`config.mk`:
```
export PLATFORM = asap7
export DESIGN_NAME = app_stream_arbiter
export DESIGN_NICKNAME = d
export VERILOG_FILES = /design/src/rtl/app_stream_arbiter.sv
export SDC_FILE = /design/constraint.sdc
export NUM_CORES = 1
export LEC_CHECK = 0
export BUFFER_PORTS_ARGS = -buffer_cell BUFx4_ASAP7_75t_R
export CAP_MARGIN = 20
export CORE_UTILIZATION = 60
export CORNER = TC
export DETAILED_ROUTE_END_ITERATION = 8
export HOLD_SLACK_MARGIN = 8.0
export PLACE_DENSITY = 0.83
export REMOVE_ABC_BUFFERS = 1
export SLEW_MARGIN = 20
export SYNTH_ARGS = -nofsm -noshare
export SYNTH_HDL_FRONTEND = slang
export SYNTH_SLANG_ARGS = --single-unit
```
`constraint.sdc`:
```
# times in ps, capacitances in fF
create_clock -name clk_i -period 810 [get_ports clk_i]
set_clock_uncertainty 10 [all_clocks]
set_input_delay 162 -clock clk_i [delete_from_list [all_inputs] [get_ports clk_i]]
set_output_delay 162 -clock clk_i [all_outputs]
set_load 2 [all_outputs]
```
`src/rtl/app_stream_arbiter.sv`:
```
// Round-robin merge of N_CH credit-based packet streams into one credit-based link.
// Arbitration happens at packet boundaries, with an optional channel-ID flit and an output FIFO.
module app_stream_arbiter #(
  parameter int FLIT_SIZE  = 32,
  parameter int N_CH       = 2,
  parameter int FIFO_DEPTH = 4,
  parameter int LEN_W      = 16,
  parameter int TAG_EN     = 1
) (
  input  logic                      clk_i,
  input  logic                      rst_ni,
  input  logic [N_CH-1:0]           src_tx_i,
  output logic [N_CH-1:0]           src_credit_o,
  input  logic [N_CH*FLIT_SIZE-1:0] src_data_i,
  input  logic [N_CH-1:0]           src_eoa_i,
  output logic                      tx_o,
  input  logic                      credit_i,
  output logic [FLIT_SIZE-1:0]      data_o,
  output logic                      eoa_o
);

  localparam int CH_W  = (N_CH > 1) ? $clog2(N_CH) : 1;
  localparam int PTR_W = $clog2(FIFO_DEPTH);

  typedef enum logic [1:0] {IDLE, TAG, LEN, PAYLOAD} state_t;

  state_t              state, state_next;
  logic [CH_W-1:0]     grant, grant_next, rr_ptr, rr_next, idx;
  logic [LEN_W-1:0]    count, count_next;
  logic [FLIT_SIZE-1:0] src_flit, push_data;
  logic [N_CH-1:0]     grant_oh;
  logic                sel_tx, credit_ok, xfer, push, pop, full, empty, found;

  logic [FLIT_SIZE-1:0] mem [FIFO_DEPTH];
  logic [PTR_W-1:0]     wr_ptr, rd_ptr;
  logic [PTR_W:0]       occ;

  always_comb begin
    src_flit = '0;
    grant_oh = '0;
    sel_tx   = 1'b0;
    for (int unsigned c = 0; c < N_CH; c++) begin
      if (CH_W'(c) == grant) begin
        src_flit    = src_data_i[c*FLIT_SIZE +: FLIT_SIZE];
        grant_oh[c] = 1'b1;
        sel_tx      = src_tx_i[c];
      end
    end
  end

  // Credit depends only on the registered full flag, never on a same-cycle pop.
  assign credit_ok = ((state == LEN) || (state == PAYLOAD)) && !full;
  assign xfer      = credit_ok && sel_tx;

  always_ff @(posedge clk_i or negedge rst_ni) begin
    if (!rst_ni) begin
      state  <= IDLE;
      grant  <= '0;
      rr_ptr <= '0;
      count  <= '0;
    end else begin
      state  <= state_next;
      grant  <= grant_next;
      rr_ptr <= rr_next;
      count  <= count_next;
    end
  end

  always_comb begin
    state_next = state;
    grant_next = grant;
    rr_next    = rr_ptr;
    count_next = count;
    found      = 1'b0;
    idx        = '0;
    case (state)
      IDLE: begin
        for (int unsigned i = 0; i < N_CH; i++) begin
          idx = CH_W'((32'(rr_ptr) + i) % N_CH);
          if (!found && src_tx_i[idx]) begin
            found      = 1'b1;
            grant_next = idx;
            rr_next    = CH_W'((32'(idx) + 1) % N_CH);
            state_next = (TAG_EN != 0) ? TAG : LEN;
          end
        end
      end
      TAG: if (!full) state_next = LEN;
      LEN: begin
        if (xfer) begin
          count_next = src_flit[LEN_W-1:0];
          state_next = (src_flit[LEN_W-1:0] == '0) ? IDLE : PAYLOAD;
        end
      end
      PAYLOAD: begin
        if (xfer) begin
          count_next = count - 1'b1;
          if (count == LEN_W'(1)) state_next = IDLE;
        end
      end
      default: state_next = IDLE;
    endcase
  end

  always_comb begin
    src_credit_o = '0;
    push         = 1'b0;
    push_data    = '0;
    case (state)
      TAG: begin
        push      = !full;
        push_data = FLIT_SIZE'(grant);
      end
      LEN, PAYLOAD: begin
        src_credit_o = credit_ok ? grant_oh : '0;
        push         = xfer;
        push_data    = src_flit;
      end
      default: ;
    endcase
  end

  assign full   = (occ == (PTR_W+1)'(FIFO_DEPTH));
  assign empty  = (occ == '0);
  assign tx_o   = !empty;
  assign data_o = empty ? '0 : mem[rd_ptr];
  assign pop    = tx_o && credit_i;

  always_ff @(posedge clk_i or negedge rst_ni) begin
    if (!rst_ni) begin
      wr_ptr <= '0;
      rd_ptr <= '0;
      occ    <= '0;
    end else begin
      if (push) wr_ptr <= wr_ptr + 1'b1;
      if (pop)  rd_ptr <= rd_ptr + 1'b1;
      case ({push, pop})
        2'b10:   occ <= occ + 1'b1;
        2'b01:   occ <= occ - 1'b1;
        default: occ <= occ;
      endcase
    end
  end

  always_ff @(posedge clk_i) begin
    if (push) mem[wr_ptr] <= push_data;
  end

  always_ff @(posedge clk_i or negedge rst_ni) begin
    if (!rst_ni) begin
      eoa_o <= 1'b0;
    end else if ((&src_eoa_i) && (state == IDLE) && empty && (src_tx_i == '0)) begin
      eoa_o <= 1'b1;
    end
  end

endmodule

```
After elaboration in Yosys (flattened, before gate mapping)
Memories as Yosys holds them, arrays and structs flattened.
Cells that the tools add are included.
{ "totals": {"n_memories": 1, "regBits": 28, "mem_bits_ro": 0, "ram_bits": 128, "latch_bits": 0, "elab_cells": 86, "input_bits": 71, "out_inout_bits": 36} }
{ "op_classes": {"add_sub_neg": 7, "n_eq_ne": 12, "muxes": 33, "mul": 0, "n_lt_le_gt_ge": 2, "div_mod_pow": 0, "bitwise": 0, "n_shift": 0, "n_reduce_logical": 23} }
{ "memory_table": {"columns": ["name", "depth", "word_bits", "rd", "rd_clocked_by_memory_dff", "write_ports", "line", "source"], "rows": [
  ["mem", 4, 32, 1, 0, 1, "34", "logic [FLIT_SIZE-1:0] mem [FIFO_DEPTH];"]
]} }
{ "ops": {"columns": ["cell", "n"], "rows": [
  ["32-bit 2-to-1 mux", 2],
  ["32-bit one-hot mux with 2 select lines", 1],
  ["16-bit 2-to-1 mux", 2],
  ["16-bit one-hot mux with 2 select lines", 1],
  ["2-bit 2-to-1 mux", 9],
  ["16-bit by 1-bit equality test with 1-bit output, second input constant", 1],
  ["16-bit logical NOT", 1],
  ["16-bit by 1-bit subtractor with 16-bit output, second input constant", 1],
  ["1-bit 2-to-1 mux", 15],
  ["2-bit one-hot mux with 4 select lines", 1],
  ["1-bit logical AND", 7],
  ["2-bit equality test, second input constant", 3],
  ["2-bit inequality test, second input constant", 3],
  ["3-bit one-hot mux with 2 select lines", 1],
  ["2-bit nonzero test", 3],
  ["5-bit AND reduction", 1],
  ["2-bit by 1-bit adder with 2-bit output, second input constant", 2],
  ["2-bit by 1-bit equality test with 1-bit output, second input constant", 2],
  ["2-bit logical NOT", 2],
  ["1-bit by 2-bit less-than comparator with 1-bit output, second input constant", 2],
  ["2-bit AND reduction", 2],
  ["3-bit by 1-bit adder with 3-bit output, second input constant", 1],
  ["3-bit equality test, second input constant", 1],
  ["1-bit logical NOT", 3],
  ["other kinds (9)", 10]
]} }

Logic depth before layout (Yosys ltp)
{ "depth": {"depth_word": 8, "mapped_depth": 9, "depth_no_buf": 5} }

Worst setup path before layout
No wires, ideal clock.
{ "synth_path": {"kind": "flip-flop to output port", "start": "register occ[0]", "end": "output port data_o[22]", "path_stages_with_launch": 7, "required_ps": 638.0, "arrival_ps": 215.6, "path_slack_ps": 422.4, "path_buffers": 3, "path_cell_list": "DFFASRHQNx1 BUFx3 NAND2x1 OR2x2 BUFx2 BUFx2 OA21x2"} }
{ "synth_via": {"elab_chain_len": 2} }
{ "synth_lines": {"columns": ["element", "line", "source"], "rows": [
  ["start, declared", "36", "logic [PTR_W:0] occ;"],
  ["start signal, assigned", "138", "2'b10: occ <= occ + 1'b1;"],
  ["start signal, assigned", "139", "2'b01: occ <= occ - 1'b1;"],
  ["3-bit logical NOT", "124", "assign empty = (occ == '0);"],
  ["32-bit 2-to-1 mux", "126", "assign data_o = empty ? '0 : mem[rd_ptr];"],
  ["end, declared", "18", "output logic [FLIT_SIZE-1:0] data_o,"]
]} }
Every way passes these cells.

Worst setup path after layout
{ "layout_path": {"start": "register rd_ptr[1]", "end": "output port data_o[13]"} }
{ "layout_via": {"elab_chain_len": 2} }
{ "layout_lines": {"columns": ["element", "line", "source"], "rows": [
  ["start, declared", "35", "logic [PTR_W-1:0] wr_ptr, rd_ptr;"],
  ["start signal, assigned", "136", "if (pop) rd_ptr <= rd_ptr + 1'b1;"],
  ["memory read 4 x 32 bit", null, null],
  ["32-bit 2-to-1 mux", "126", null]
]} }
Every way passes these cells.

==> results.sh <==
export IMPL_outcome="complete, no violations"
export IMPL_endpoint_kind="output pin"
export IMPL_die_height_um=16.33
export IMPL_synth_top_area_cell="DFFHQNx1"
export IMPL_wl_per_cell_um=2.025
export IMPL_rows=52
export IMPL_cts_resized=0
export IMPL_core_um2=200.2
export IMPL_cts_sinks=156
export IMPL_fmax_mhz=1433
export IMPL_hp_class="reg2reg"
export IMPL_clkSlewWorstSetupHoldPaths_ps=18
export IMPL_ys_ff_latch=156
export IMPL_synth_cell_types=33
export IMPL_async_reset_ff_share_pct=17.95
export IMPL_cp_start_kind="register"
export IMPL_cts_root_buf="BUFx4"
export IMPL_drt_total_wl_mm=2.383
export IMPL_cts_tree="built"
export IMPL_stdcell_area_um2=138.6
export IMPL_grt_ovfl_total=0
export IMPL_powerDensity_nw_per_um2=11720
export IMPL_avgSynthCellArea_um2=0.1262
export IMPL_clock_latency_ps=85
export IMPL_post_dp_cell_area_um2=132.0
export IMPL_numCtsBuffers=17
export IMPL_cts_setup_buffers=0
export IMPL_viasPerCell=7.410
export IMPL_cts_buffer_depth=2
export IMPL_diodes=0
export IMPL_cts_hold_buffers=0
export IMPL_slew_headroom_pct=27.17
export IMPL_period_share_pct=86.15
export IMPL_syn_instance_count=976
export IMPL_cts_htree_levels=4
export IMPL_ioPinCount=107
export IMPL_numPortBuffers=106
export IMPL_drcViolationCount=0
export IMPL_utilization_pct=69.23
export IMPL_gp_congestion=0.5428
export IMPL_grt_pass1_wl_mm=3.780
export IMPL_drt_iter0_drc=248
export IMPL_final_max_slew_viol_count=0
export IMPL_vdd_drop_max_mv=4.487
export IMPL_die_w_um=16.33
export IMPL_n_fill_cell=1038
export IMPL_dieArea_um2=266.5
export IMPL_tightest_slew_ps=233.1
export IMPL_num_vias=8721
export IMPL_worstPathArrival_ps=526
export IMPL_drive_above_1_share_pct=42.22
export IMPL_start_util_pct=61.52
export IMPL_nets=1131
export IMPL_synthTopCellsByArea="DFFHQNx1 30%, NAND2x1 12%, OA21x2 12%"
export IMPL_groute_usage_overall_pct=10.87
export IMPL_ys_flop_type="DFFHQNx1"
export IMPL_netlist_area_leader_share_pct=30.31
export IMPL_cp_required_ps=638
export IMPL_min_period_ps=697.8
export IMPL_setup_viol=0
export IMPL_grt_max_degree=130
export IMPL_p_leak_nw=113.8
export IMPL_netlist_area_um2=123.1
export IMPL_tns_ps=0
export IMPL_hold_viol=0
export IMPL_first_global_vias=7801
export IMPL_path_class="reg2out"
export IMPL_detail_route_first_pass_iterations=4
export IMPL_hpwl_mm=1.529
export IMPL_crit_fanout=34
export IMPL_grt_setup_unrepaired="false"
export IMPL_drv_cap=0
export IMPL_yosysWarnings=1
export IMPL_syn2layout_area_growth_pct=12.53
export IMPL_ant_nets=0
export IMPL_ys_seq_area_share_pct=38.93
-- worst max-delay path, cell delays in order, from the launching register on --
cell	delay, ps
DFFASRHQNx1	149
INVx1	131
OA211x2	90
OA21x2	25
BUFx4	27
-- layout by cell type (no fill, tap or decap), drive strengths merged, types with 4 or more instances in the layout --
cell type	netlist	routed
AND2	74	74
AND3	12	12
AND4	28	28
AND5	4	4
AO21	67	67
AO32	7	7
AOI21	12	12
AOI22	4	4
BUF	79	139
DFFASRHQN	28	28
DFFHQN	128	128
INV	84	93
NAND2	175	175
NOR2	12	12
OA21	145	145
OA211	69	69
OAI21	10	10
OR2	5	5
OR3	5	5
OR4	7	7
OR5	4	4
TIEHI	1	28
XNOR2	6	6
-- kinds of logic after synthesis --
| family | count (synthesis) | synth area share, % |
|---|---|---|
| AOI/OAI and AO/OA | 324 | 27.85 |
| xor gates and xnor gates | 6 | 0.7814 |
| buffers and inverters | 163 | 8.643 |
| DFF | 156 | 38.93 |
| other | 1 | 0.03552 |
| and+or+nand+nor | 326 | 23.76 |
-- power by group --
group          switching, mW  leakage [nW]  internal (mW)
clock                 0.0924          7.46          0.114
combinational          0.393          72.1          0.482
sequential             0.103          34.3          0.440
-- cells in the mapped netlist (2+ instances only) --
master       instances
DFFASRHQNx1         28
AO22x1               3
NOR2x1              12
AOI22x1              4
OR4x1                7
OA21x2             145
AOI21x1             12
OAI22x1              3
DFFHQNx1           128
BUFx6f              11
AND2x2              74
AND5x1               4
AO32x1               7
OR3x1                5
BUFx2               55
OR2x2                5
OAI21x1             10
INVx1               83
BUFx3               11
AND4x1              28
AND3x1              12
XNOR2x2              6
OR5x1                4
AO21x1              67
NAND2x1            175
OA211x2             69
OA31x2               2
-- sequential cells by signal, summed over array words and instances (netlist names) --
name / flops
rd_ptr: 2
grant: 1
mem: 128
count: 16
wr_ptr: 2
rr_ptr: 1
state: 2
occ: 3
eoa_o: 1
-- metrics by stage --
step / hold WS (ps) / setup WS, ps / cells / total power, mW
after floorplan: 43.68 / 58.46 / 924 / 1.244
after CTS: 46.03 / 118.1 / 1173 / 1.612
after global routing: 47.99 / 90.58 / 1177 / 1.679
final: 45.48 / 112.2 / 1177 / 1.624
after global placement: 46.10 / 213.8 / 1141 / 1.401
after detailed placement: 45.66 / 208.0 / 1141 / 1.407
-- cell type report --
cell class	instances	area, µm²	share of cell area [%]
Tap cell	104	3.033	2.189
Sequential cell	156	47.94	34.60
Clock buffer	22	4.272	3.083
Inverter	84	3.703	2.673
Multi-Input combinational cell	656	64.52	46.56
Timing Repair Buffer	117	12.71	9.175
Clock inverter	10	1.166	0.8418
Tie cell	28	1.225	0.8838
-- layer usage --
| layer | global-route usage (%) | vias up | wire (µm) | part of all wire [%] |
|---|---|---|---|---|
| M1 | - | 3449 | - | - |
| M3 | 21.13 | 505 | 1154 | 48 |
| M7 | 0 | - | 0 | 0 |
| M4 | 3.246 | 68 | 252 | 11 |
| M2 | 26.53 | 4699 | 925 | 39 |
| M5 | 2.169 | 0 | 51 | 2.1 |
| M6 | 0 | 0 | 0 | 0 |
-- final timing paths --
kind / slack (ps) / startpoint / cells after the start / end
max in group asynchronous: 681 / rst_ni / 1 / state[0]
setup reg to reg: 306 / wr_ptr[1] / 5 / mem[0][7]
setup / recovery: 112 / rd_ptr[1] / 4 / data_o[13]
min in group asynchronous: 75 / rst_ni / 1 / count[9]
hold reg to reg: 45 / eoa_o / 1 / eoa_o
hold / removal: 45 / eoa_o / 1 / eoa_o
Power figures use the tool's default switching activity.
